## src/rtl/mux_scan_pkg.sv

```systemverilog
// ---------------------------------------------------------------------------
// mux_scan_pkg
// Shared definitions for the mux scan sequencer: channel count, select width,
// the scan FSM state type and a small channel-search helper.
// Ports: none (package).
// ---------------------------------------------------------------------------
package mux_scan_pkg;

    localparam int NUM_CH = 4;
    localparam int SEL_W  = 2;

    typedef enum logic [1:0] {
        IDLE   = 2'd0,
        SETTLE = 2'd1,
        SAMPLE = 2'd2,
        DONE   = 2'd3
    } state_t;

    // Lowest enabled channel whose index is >= from.
    // Returns {found, index}; found=0 when no such channel exists.
    function automatic logic [SEL_W:0] find_chan(input logic [NUM_CH-1:0] mask,
                                                 input logic [SEL_W:0]    from);
        logic [SEL_W:0] hit;
        hit = '0;
        // Walk downwards so the lowest qualifying index is the last one written.
        for (int i = NUM_CH - 1; i >= 0; i--) begin
            if (mask[i] && (i >= int'(from))) begin
                hit = {1'b1, SEL_W'(i)};
            end
        end
        return hit;
    endfunction

endpackage

```

## src/rtl/mux_scan_sequencer_settle_counter.sv

```systemverilog
// ---------------------------------------------------------------------------
// settle_counter
// Counts the cycles a select value has been held. While enable is high the
// count advances once per cycle; done is high during the SETTLE_CYC-th enabled
// cycle. clear has priority and returns the count to zero.
// Ports:
//   clk    in  1  clock, rising edge
//   rst_n  in  1  asynchronous active-low reset
//   clear  in  1  synchronous clear
//   enable in  1  count this cycle
//   done   out 1  current cycle is the last settle cycle
// ---------------------------------------------------------------------------
module settle_counter #(
    parameter int SETTLE_CYC = 2
) (
    input  logic clk,
    input  logic rst_n,
    input  logic clear,
    input  logic enable,
    output logic done
);

    localparam int CNT_W = (SETTLE_CYC > 0) ? $clog2(SETTLE_CYC + 1) : 1;

    logic [CNT_W-1:0] count;

    always_ff @(posedge clk or negedge rst_n) begin
        if (!rst_n) begin
            count <= '0;
        end else if (clear) begin
            count <= '0;
        end else if (enable) begin
            count <= count + CNT_W'(1);
        end
    end

    assign done = enable && (count == CNT_W'(SETTLE_CYC - 1));

endmodule

```

## src/rtl/mux_scan_sequencer.sv

```systemverilog
// ---------------------------------------------------------------------------
// mux_scan_sequencer
// Steps the select of a 4:1 bit mux through its channels, holds each select
// for SETTLE_CYC cycles, samples the mux output for one cycle and delivers the
// assembled 4-bit word over a valid/ready handshake.
//
// Handshake: data_valid rises when a word is ready and stays high, with
// data_out stable, until a cycle in which data_valid && data_ready are both
// high; the word is consumed at that clock edge.
//
// Optional build macro MUX_SCAN_CHAN_MASK_EN adds chan_mask: channels with a
// 0 mask bit are skipped entirely and read back as 0.
//
// Ports:
//   clk        in  1  clock, rising edge
//   rst_n      in  1  asynchronous active-low reset
//   start      in  1  begin a scan (honoured only in IDLE)
//   sel_out    out 2  mux select
//   mux_in     in  1  mux output
//   busy       out 1  high in every state except IDLE
//   data_out   out 4  assembled word, bit i sampled with sel_out = i
//   data_valid out 1  word available
//   data_ready in  1  consumer accepts the word
//   state      out 2  current FSM state (debug)
//   chan_mask  in  4  channel enable mask (MUX_SCAN_CHAN_MASK_EN only)
// ---------------------------------------------------------------------------
module mux_scan_sequencer
    import mux_scan_pkg::*;
#(
    parameter int SETTLE_CYC = 2,
    parameter bit CONTINUOUS = 1'b0
) (
    input  logic              clk,
    input  logic              rst_n,
    input  logic              start,
    output logic [SEL_W-1:0]  sel_out,
    input  logic              mux_in,
    output logic              busy,
    output logic [NUM_CH-1:0] data_out,
    output logic              data_valid,
    input  logic              data_ready,
    output state_t            state
`ifdef MUX_SCAN_CHAN_MASK_EN
    ,
    input  logic [NUM_CH-1:0] chan_mask
`endif
);

    logic [NUM_CH-1:0] shadow;
    logic [NUM_CH-1:0] sample_word;
    logic [NUM_CH-1:0] mask_q;
    logic [NUM_CH-1:0] start_mask;
    logic [SEL_W:0]    first_hit;
    logic [SEL_W:0]    restart_hit;
    logic [SEL_W:0]    next_hit;
    logic              cnt_done;

`ifdef MUX_SCAN_CHAN_MASK_EN
    assign start_mask = chan_mask;
`else
    assign start_mask = '1;
    assign mask_q     = '1;
`endif

    // Channel to begin with on a fresh start, on a continuous restart, and
    // the channel following the one being sampled now.
    assign first_hit   = find_chan(start_mask, '0);
    assign restart_hit = find_chan(mask_q, '0);
    assign next_hit    = find_chan(mask_q, {1'b0, sel_out} + (SEL_W + 1)'(1));

    // Shadow with the bit being sampled this cycle already merged in, so the
    // final SAMPLE can publish the complete word in the same edge.
    always_comb begin
        sample_word          = shadow;
        sample_word[sel_out] = mux_in;
    end

    settle_counter #(
        .SETTLE_CYC (SETTLE_CYC)
    ) u_settle_counter (
        .clk    (clk),
        .rst_n  (rst_n),
        .clear  (state != SETTLE),
        .enable (state == SETTLE),
        .done   (cnt_done)
    );

    always_ff @(posedge clk or negedge rst_n) begin
        if (!rst_n) begin
            state      <= IDLE;
            sel_out    <= '0;
            busy       <= 1'b0;
            data_out   <= '0;
            data_valid <= 1'b0;
            shadow     <= '0;
`ifdef MUX_SCAN_CHAN_MASK_EN
            mask_q     <= '0;
`endif
        end else begin
            case (state)
                IDLE: begin
                    if (start) begin
                        shadow <= '0;
                        busy   <= 1'b1;
`ifdef MUX_SCAN_CHAN_MASK_EN
                        mask_q <= start_mask;
`endif
                        if (first_hit[SEL_W]) begin
                            sel_out <= first_hit[SEL_W-1:0];
                            state   <= SETTLE;
                        end else begin
                            // Nothing enabled: publish an all-zero word at once.
                            data_out   <= '0;
                            data_valid <= 1'b1;
                            state      <= DONE;
                        end
                    end
                end
                SETTLE: begin
                    if (cnt_done) begin
                        state <= SAMPLE;
                    end
                end
                SAMPLE: begin
                    shadow <= sample_word;
                    if (next_hit[SEL_W]) begin
                        sel_out <= next_hit[SEL_W-1:0];
                        state   <= SETTLE;
                    end else begin
                        data_out   <= sample_word & mask_q;
                        data_valid <= 1'b1;
                        state      <= DONE;
                    end
                end
                DONE: begin
                    if (data_ready) begin
                        data_valid <= 1'b0;
                        if (CONTINUOUS) begin
                            shadow <= '0;
                            if (restart_hit[SEL_W]) begin
                                sel_out <= restart_hit[SEL_W-1:0];
                                state   <= SETTLE;
                            end else begin
                                // Empty mask keeps re-issuing the zero word.
                                data_out   <= '0;
                                data_valid <= 1'b1;
                            end
                        end else begin
                            sel_out <= '0;
                            busy    <= 1'b0;
                            state   <= IDLE;
                        end
                    end
                end
                default: begin
                    state <= IDLE;
                end
            endcase
        end
    end

endmodule
```

## config.mk

```make
export PLATFORM = asap7
export DESIGN_NAME = mux_scan_sequencer
export DESIGN_NICKNAME = d
export VERILOG_FILES = /design/src/rtl/mux_scan_pkg.sv /design/src/rtl/mux_scan_sequencer_settle_counter.sv /design/src/rtl/mux_scan_sequencer.sv
export SDC_FILE = /design/constraint.sdc
export NUM_CORES = 1
export LEC_CHECK = 0
export ABC_AREA = 1
export BUFFER_PORTS_ARGS = -buffer_cell BUFx2_ASAP7_75t_R
export CAP_MARGIN = 0
export CORE_ASPECT_RATIO = 1.25
export CORE_UTILIZATION = 45
export CORNER = BC
export CTS_CLUSTER_DIAMETER = 50
export DETAILED_ROUTE_END_ITERATION = 7
export GPL_TIMING_DRIVEN = 0
export HOLD_SLACK_MARGIN = 5.0
export PLACE_DENSITY = 0.74
export SLEW_MARGIN = 5
export SYNTH_ARGS = -nofsm -noshare
export SYNTH_HDL_FRONTEND = slang
export SYNTH_SLANG_ARGS = --single-unit
```

## constraint.sdc

```tcl
# times in ps, capacitances in fF
create_clock -name clk -period 173 [get_ports clk]
set_clock_uncertainty 10 [all_clocks]
set_input_delay 25.95 -clock clk [delete_from_list [all_inputs] [get_ports clk]]
set_output_delay 25.95 -clock clk [all_outputs]
set_load 2 [all_outputs]
```

==> run metrics, run 1 <==
Worst setup startpoint sel_out[0]$_DFFE_PN0P_; cells on worst reg2reg path 5; Post-Synthesis Cells 89; Tcrit/Tclk final 95.4%; R2R setup slack slightly below 8 ps; # hold bufs at CTS 3; DR DRC count 0; vias per cell just under 5; DIE WIDTH 6.74 um; Slew headroom 84.6%; final setup violation count 0; Gate power share a little under three fifths; CTS buffer count 3; Critical Path RT about 180 ps; IO buf count 14; worst flop-to-flop path startpoint sel_out[0]$_DFFE_PN0P_; Switch Pwr around 330 uW; Max H-tree Level 1; clk buf depth 2; startpoint types flip-flop; synthesized area per cell between 0.1 and 0.15 um^2; Fin. Hold Viols 0; die height 7.92 um; pwr dens between 40000 and 50000 nW/um^2; CTS tree done; Sequential Power Share between 30% and 40%; num rows 21; Internal Power 384 uW; Syn-to-layout area delta 27.3%; average wire per standard cell about 1.1 um; VDD IR max roughly 19 mV; Vias about 820; Hold Path Class in2async; Final Critical Period 165 ps; switch share between 40 and 50%; final setup TNS 0 ps; fmax between 6000 and 7000 MHz; Clk network pwr share 10.4%; initial core utilization between 40% and 50%; Cell Area, Synth between 10 and 15 um^2; GP Congestion roughly 0.47; post-synth top area cell DFFASRHQNx1; status complete, no violations; hpwl dp approximately 150 um; top sig layer M5; diode count 0; Detailed Route Iter0 Violations 16; commonest cells after routing, fill and taps aside BUFx2 (22), NAND2x1 (18), DFFASRHQNx1 (15), TIEHIx1 (15), INVx1 (12); Core Area approximately 27 um^2; Worst Tran Pin Value just under 50 ps; 1st-pass router iterations 2; post-CTS resize count 0; top-area cell type share of the netlist area a little under half; # fillers 154; CTS sink count 15; Boundary Pins 15; M2 WL roughly 76 um; M3 wire len 93 um; area of the multi-input gates around 5.6 um^2; register area share after synthesis 45.1%; final antenna-violating net count 0; P_leak between 7 and 8 nW; share of cells above drive strength 1 ~26%; non-filler cells, final 167; clk slew on worst S/H paths 20 ps; grt ovf 0; Overall Global Routing Usage roughly 5.0%; Placed Cells ~160; Max Cap Viol 0; commonest non-fill, non-tap cell in the layout BUFx2; R2R Path End data_out[1]$_DFFE_PN0P_; maximum fanout along the worst path 9; Crit Path Class reg2reg; flops & latches, synth 15; RSZ-0062 raised after global routing false; crit end category flip-flop; fin nets ~130; post-CTS setup buffers 0; Synth area leaders DFFASRHQNx1 (45%), NAND2x1 (12%), OAI21x1 (9.2%); crit path DAT roughly 170 ps; vias in the first global route 796; largest net degree at the start of global routing 16; CP endpoint data_out[1]$_DFFE_PN0P_; total die area 53.3 um^2; count of cell types in the netlist 18; Max Slew Vio Count 0; drt total wl ~190 um; Synthesis Warnings 1; CTS root buf BUFx2; M4 wire length around 12 um; Clock Latency Late Sink roughly 32 ps; sequential standard cell area 5.69 um^2; global-route wire length before repair between 300 and 400 um
Yosys cell counts:
library cell,count
NAND2x1,18
OAI21x1,10
NAND2x2,1
NAND3x1,1
INVx2,3
NOR2x1,10
AO31x2,1
INVx8,1
TIEHIx1,1
OR2x2,1
NOR3x1,1
BUFx6f,1
BUFx12f,1
INVx1,12
NOR2x2,1
AOI21x1,4
DFFASRHQNx1,15
AO21x1,7
final cells by class:
class / count / area share [%]
buffer: 2 / 2.54
multi-input combinational: 55 / 35.1
clock buffer: 4 / 1.82
tie: 15 / 4.09
tap: 42 / 7.63
inverter: 16 / 5.27
timing repair buffer: 18 / 8.17
sequential: 15 / 35.4
worst min-delay path by stage:
stage / to / slack, ps
2_1_floorplan: busy$_DFFE_PN0P_ / -1
3_3_place_gp: data_out[1]$_DFFE_PN0P_ / 22
3_5_place_dp: data_out[1]$_DFFE_PN0P_ / 22
4_1_cts: data_valid$_DFFE_PN0P_ / 6
5_1_grt: sel_out[0]$_DFFE_PN0P_ / 10
6_report: sel_out[0]$_DFFE_PN0P_ / 10
cell families after synthesis:
logic type / count (synthesis) / share of synthesized area [%]
and+or+nand+nor: 33 / 25.0
AOI/OAI and AO/OA: 22 / 19.7
buffers and inverters: 18 / 9.94
DFF: 15 / 45.1
other: 1 / 0.347
through the flow:
stage	setup slack (ps)	instance area (um^2)	util (%)	total power [mW]	hold WS, ps
after floorplan	18.0	13.2	-	0.573	-0.953
after global placement	14.0	15.5	58.1	0.634	21.6
after detailed placement	12.4	15.5	58.1	0.640	21.8
after CTS	8.13	16.0	60.0	0.713	5.82
after global routing	1.89	16.1	60.3	0.737	9.68
final	7.92	16.1	60.3	0.710	9.69
metal layers:
metal	track usage [%]	vias to the layer above
M1	-	329
M7	0	-
M4	1.97	12
M6	0	0
M3	9.77	39
M2	10.3	442
M5	2.57	0
worst max-delay path, stage by stage, from the launching register on:
cell,delay [ps]
DFFASRHQNx1,57
INVx2,18
NAND2x1,16
NOR2x2,23
NOR2x1,14
AOI21x1,11
state kept, by name, indices dropped and copies added (netlist names):
register,cells
u_settle_counter.count,2
data_valid,1
data_out,4
busy,1
shadow,3
sel_out,2
state,2
power groups by stage:
stage               clock network [mW]  logic (mW)  registers [mW]
floorplan                            0       0.342           0.231
global placement                     0       0.401           0.233
detailed placement                   0       0.405           0.235
CTS                             0.0738       0.408           0.231
global route                    0.0780       0.427           0.232
finish                          0.0739       0.406           0.230
(Power assumes the default switching activity.)
==> run 2: changes to the inputs <==
- CAP_MARGIN: 0 -> default
- CORE_UTILIZATION: 45 -> 24
- PLACE_DENSITY: 0.74 -> 0.49
- SLEW_MARGIN: 5 -> default
==> run 2 against run 1 <==
  * First-iteration DRC count shrank 81%
  * Critical endpoint unchanged
  * Fmax grew 0.48%
  * Sequential share of layout area shrank 1.3 points
==> run metrics, run 2 (synthesis gave the netlist of run 1 again) <==
global-route wire length before repair 372 um (+13%); clk slew on worst S/H paths 20 ps (about the same); crit path DAT 174 ps (about the same); Max Slew Vio Count 0 (unchanged); crit end category flip-flop; total die area 85.7 um^2 (+61%); largest net degree at the start of global routing 16 (unchanged); status complete, no violations; grt ovf 0 (unchanged); sequential standard cell area 5.69 um^2 (unchanged); hold_ws 10.8 ps (+1.09 ps); share of cells above drive strength 1 25.6% (unchanged); CTS buffer count 3 (unchanged); post-CTS setup buffers 0 (unchanged); DIE WIDTH 8.48 um (+26%); # fillers 269 (+75%); final setup TNS 0 ps (unchanged); Slew headroom 84.3% (-0.32 points); Buf+Inv Stages, Crit Path 1 (unchanged); VDD IR max 5.34 mV (-71%); final core utilization 33.1% (-27 points); pwr dens 44600 nW/um^2 (+0.87%); startpoint types flip-flop; Max H-tree Level 1 (unchanged); # hold bufs at CTS 4 (+1); Syn-to-layout area delta 32.3%; post-CTS resize count 0 (unchanged); fmax 6090 MHz (+0.48%); Critical-path top delay cell DFFASRHQNx1; area of the multi-input gates 5.63 um^2 (unchanged); average wire per standard cell 1.16 um (+1.2%); Hold Path Class in2async; 1st-pass router iterations 2 (unchanged); CTS root buf BUFx2; P_leak 7.79 nW (+2.4%); DR DRC count 0 (unchanged); CTS sink count 15 (unchanged); drt total wl 213 um (+11%); Detailed Route Iter0 Violations 3 (-13); Overall Global Routing Usage 3.54% (-1.4 points); Core Area 50.3 um^2 (+89%); largest register by flop count data_out; IO buf count 14 (unchanged); fin nets 131 (unchanged); biggest regs data_out x4, shadow x3; max reg flops 4 (unchanged); final antenna-violating net count 0 (unchanged); CTS tree done; GP Congestion 0.475 (+0.17%); Worst Tran Pin Value 50.2 ps (+1.02 ps); clk buf depth 2 (unchanged); final setup violation count 0 (unchanged); RSZ-0062 raised after global routing false; commonest cells after routing, fill and taps aside BUFx2 (21), NAND2x1 (18), DFFASRHQNx1 (15), TIEHIx1 (15), INVx1 (12); Fin. Hold Viols 0 (unchanged); Max Cap Viol 0 (unchanged); num rows 29 (+38%); Clock Latency Late Sink 32 ps (about the same); hpwl dp 166 um (+11%); vias per cell 4.36 (-12%); Critical Path RT 183 ps (about the same); CP peak stage delay 58 ps (about the same); Vias 797 (-3.0%); commonest non-fill, non-tap cell in the layout BUFx2; die height 10.1 um (+28%); delay-heaviest family, CP flip-flops; Final Critical Period 164 ps (-0.795 ps); diode count 0 (unchanged); Tcrit/Tclk final 95.0% (-0.46 points); initial core utilization 25.1% (-22 points); crit-path cells INVx2 > NAND2x1 > NOR2x2 > NOR2x1 > AOI21x1; Crit Path Class reg2reg; vias in the first global route 885 (+11%); maximum fanout along the worst path 9 (unchanged); Boundary Pins 15 (unchanged)
[run 2: cell types whose count changed in the layout (fill, tap and decap cells not counted)]
cell	before	now
BUFx12	0	1
BUFx2	22	21
[run 2: worst register-to-register path: cells and delay by family (launching register included)]
family	cells	stage delay, ps
flip-flops	1	58
AND/OR/NAND/NOR	3	55
AO/OA/AOI/OAI	1	11
buffers and inverters	1	19
[run 2: final cells by class]
| cell class | instances | share of cell area, % |
|---|---|---|
| plain buffers | 2 | 2.45 |
| clock buffers | 4 | 2.71 |
| inverters | 16 | 5.07 |
| multi-input cells | 55 | 33.7 |
| flip-flops and latches | 15 | 34.1 |
| well taps | 58 | 10.1 |
| tie cells | 15 | 3.93 |
| repair buffers | 18 | 7.87 |
[run 2: through the flow]
step,setup slack (ps),power [mW],cells,cell area (um^2)
5_1_grt,2.18,0.776,183,16.7
4_1_cts,7.71,0.752,183,16.7
3_5_place_dp,11.2,0.643,175,15.9
6_report,8.71,0.744,183,16.7
3_3_place_gp,11.8,0.639,175,15.9
2_1_floorplan,18.0,0.573,103,13.2
[run 2: worst paths after layout]
path | cells past startpoint | end | start | slack [ps]
max reg2reg | 5 | data_out[1]$_DFFE_PN0P_ | sel_out[0]$_DFFE_PN0P_ | 9
min reg2reg | 1 | data_out[3]$_DFFE_PN0P_ | data_out[3]$_DFFE_PN0P_ | 28
min | 3 | sel_out[0]$_DFFE_PN0P_ | rst_n | 11
max | 5 | data_out[1]$_DFFE_PN0P_ | sel_out[0]$_DFFE_PN0P_ | 9
max in group asynchronous | 3 | state[0]$_DFFE_PN0P_ | rst_n | 131
min in group clk | 4 | state[0]$_DFFE_PN0P_ | start | 11
[run 2: routing by layer]
metal / GRT usage (%) / up-vias / wire length [um]
M4: 1.00 / 12 / 12
M5: 2.34 / 0 / 12
M6: 0 / 0 / 0
M3: 7.34 / 25 / 110
M7: 0 / - / 0
M2: 6.65 / 431 / 78
M1: - / 329 / -
[run 2: report_power, final]
| group | internal, mW | switching [mW] | total, mW | leakage (nW) |
|---|---|---|---|---|
| Sequential | 0.195 | 0.0346 | 0.230 | 1.71 |
| Clock | 0.0623 | 0.0451 | 0.107 | 0.359 |
| Combinational | 0.158 | 0.249 | 0.407 | 5.72 |
==> run 3: changes to the inputs <==
- ABC_AREA: 1 -> default
- GPL_ROUTABILITY_DRIVEN: default -> 0
- SETUP_SLACK_MARGIN: default -> 10.0
==> run 3 against run 2 <==
  * Sequential power fell by 18%
  * Wire length up 1.9%
  * Combinational power is 37% lower
  * Global-route usage about the same
  * Hold slack got worse by 0.75 ps
  * Register-to-register slack improved by 4 ps
  * Setup slack better by 3.8 ps
  * Sequential share of layout area up 1.9 points
  * Critical endpoint is now data_out[3]$_DFFE_PN0P_
  * Largest power group unchanged
  * Highest routed layer unchanged
==> run metrics, run 3 <==
register area share after synthesis 48.9% (+3.8 points); crit end category flip-flop; Worst Tran Pin Value 50.0 ps (-0.141 ps); fmax 6230 MHz (+2.4%); Max Cap Viol 0 (unchanged); global-route wire length before repair 357 um (-4.0%); average wire per standard cell 1.26 um (+8.4%); Max Slew Vio Count 0 (unchanged); maximum fanout along the worst path 7 (-2); Vias 825 (+3.5%); cells on worst reg2reg path 5 (unchanged); clk slew on worst S/H paths 23 ps (+3 ps); Tcrit/Tclk final 92.8% (-2.2 points); grt ovf 0 (unchanged); drt total wl 217 um (+1.9%); Critical Path RT 182 ps (about the same); Post-synth top cells DFFASRHQNx1 (15), AO21x1 (11), INVx1 (9); Synth area leaders DFFASRHQNx1 (49%), AO21x1 (8.3%), OAI21x1 (6.0%); most frequent cell after synthesis DFFASRHQNx1; top-area cell type share of the netlist area 48.9% (+3.8 points); fin area 15.8 um^2 (-5.2%); IO buf count 14 (unchanged); VDD IR max 4.42 mV (-17%); vias per cell 4.80 (+10%); final antenna-violating net count 0 (unchanged); Cell Area, Synth 11.6 um^2 (-7.7%); Clock Latency Late Sink 33 ps (about the same); R2R setup slack 13 ps (+4 ps); commonest non-fill, non-tap cell in the layout BUFx2; CTS tree done; total die area 80.5 um^2 (-6.1%); die height 9.78 um (-3.2%); DR DRC count 0 (unchanged); M4 wire length 20 um (+67%); final setup TNS 0 ps (unchanged); synthesized area per cell 0.149 um^2 (+5.3%); Primary FF master, synth DFFASRHQNx1; Overall Global Routing Usage 3.59% (+0.045 points); Post-Synthesis Cells 78 (-12%); status complete, no violations; clk buf depth 2 (unchanged); largest register by flop count data_out; biggest regs data_out x4, shadow x3; Hold Path Class in2async; DIE WIDTH 8.23 um (-3.0%); Detailed Route Iter0 Violations 4 (+1); worst flop-to-flop path startpoint sel_out[0]$_DFFE_PN0P_; M2 WL 83 um (+6.4%); Syn-to-layout area delta 36.0%; post-synth top area cell DFFASRHQNx1; # fillers 227 (-16%); Boundary Pins 15 (unchanged); vias in the first global route 752 (-15%); final core utilization 34.0% (+0.84 points); count of cell types in the netlist 28 (+10); Placed Area 14.9 um^2 (-6.5%); fin nets 122 (-6.9%); startpoint types flip-flop; P_leak 7.74 nW (-0.60%); share of cells above drive strength 1 37.9% (+12 points); hpwl dp 163 um (-1.6%); commonest cells after routing, fill and taps aside BUFx2 (22), DFFASRHQNx1 (15), TIEHIx1 (15); Synth async-reset ratio 100% (unchanged); Core Area 46.5 um^2 (-7.5%); CTS buffer count 3 (unchanged); RSZ-0062 raised after global routing true; post-layout total power 553 uW (-26%); max reg flops 4 (unchanged); Max H-tree Level 1 (unchanged); Synthesis Warnings 1 (unchanged); Final Critical Period 160 ps (-3.83 ps); Slew headroom 84.4% (about the same); initial core utilization 25.0% (-0.065 points); CTS sink count 15 (unchanged); final setup violation count 0 (unchanged); pwr dens 34900 nW/um^2 (-22%); num rows 28 (-3.4%); crit path DAT 170 ps (-4 ps); largest net degree at the start of global routing 16 (unchanged); Crit Path Class reg2reg; M3 wire len 103 um (-6.4%); R2R Path End data_out[3]$_DFFE_PN0P_; CTS root buf BUFx2; flops & latches, synth 15 (unchanged); diode count 0 (unchanged); Fin. Hold Viols 0 (unchanged); 1st-pass router iterations 2 (unchanged)
## run 3: worst max-delay path: stages (launching register included)
cell	delay, ps
DFFASRHQNx1	46
BUFx6f	20
INVx8	7
AND4x2	34
AND2x4	17
AO21x2	11
## run 3: power breakdown
group	internal (mW)	switching (mW)	total (mW)
clock network	0.0623	0.0460	0.108
logic	0.120	0.135	0.255
registers	0.160	0.0296	0.189
## run 3: final cells by class
cell class | instances | area [um^2] | area share, %
Clock buffer | 4 | 0.452 | 2.86
Sequential cell | 15 | 5.69 | 35.9
Multi-Input combinational cell | 45 | 4.69 | 29.7
Tap cell | 56 | 1.63 | 10.3
Inverter | 13 | 0.758 | 4.79
Tie cell | 15 | 0.656 | 4.15
Buffer | 4 | 0.452 | 2.86
Timing Repair Buffer | 20 | 1.49 | 9.40
## run 3: metal layers
layer	vias up	share of wire, %	track usage, %
M1	323	-	-
M2	445	38	7.82
M3	46	47	6.40
M4	11	9.2	1.55
M5	0	4.1	1.99
M6	0	0	0
M7	-	0	0
## run 3: timing repair
action                                  CTS  global route
endpoints found under the setup margin    0             3
gates resized for setup                   0             0
hold buffers                              4             0
setup buffers                             0             2
endpoints found under the hold margin    17             0
## run 3: cell families (layout without fill, tap and decap cells)
kind of cell	after synthesis	count (layout)	synth area share, %
AND/OR/NAND/NOR	17	17	14.4
buffers and inverters	17	41	10.4
XOR/XNOR	1	1	1.38
AO/OA/AOI/OAI	27	27	24.6
flip-flops	15	15	48.9
other	1	15	0.376
## run 3: metrics by stage
| step | hold slack (ps) | worst slack, ps | instances |
|---|---|---|---|
| after global placement | 22.0 | 17.4 | 162 |
| after global routing | 10.2 | 8.20 | 172 |
| after CTS | 9.90 | 12.0 | 170 |
| after floorplan | -0.953 | 22.2 | 92 |
| after detailed placement | 22.3 | 16.7 | 162 |
| final | 10.0 | 12.5 | 172 |
## run 3: worst max-delay path by stage
stage                           start                       to  slack, ps  cells past startpoint
2_1_floorplan  sel_out[0]$_DFFE_PN0P_  data_out[3]$_DFFE_PN0P_         22                      5
3_5_place_dp   sel_out[0]$_DFFE_PN0P_  data_out[3]$_DFFE_PN0P_         17                      5
6_report       sel_out[0]$_DFFE_PN0P_  data_out[3]$_DFFE_PN0P_         13                      5
4_1_cts        sel_out[0]$_DFFE_PN0P_  data_out[3]$_DFFE_PN0P_         12                      5
5_1_grt          state[0]$_DFFE_PN0P_                 state[0]          8                      2
3_3_place_gp   sel_out[0]$_DFFE_PN0P_  data_out[3]$_DFFE_PN0P_         17                      5
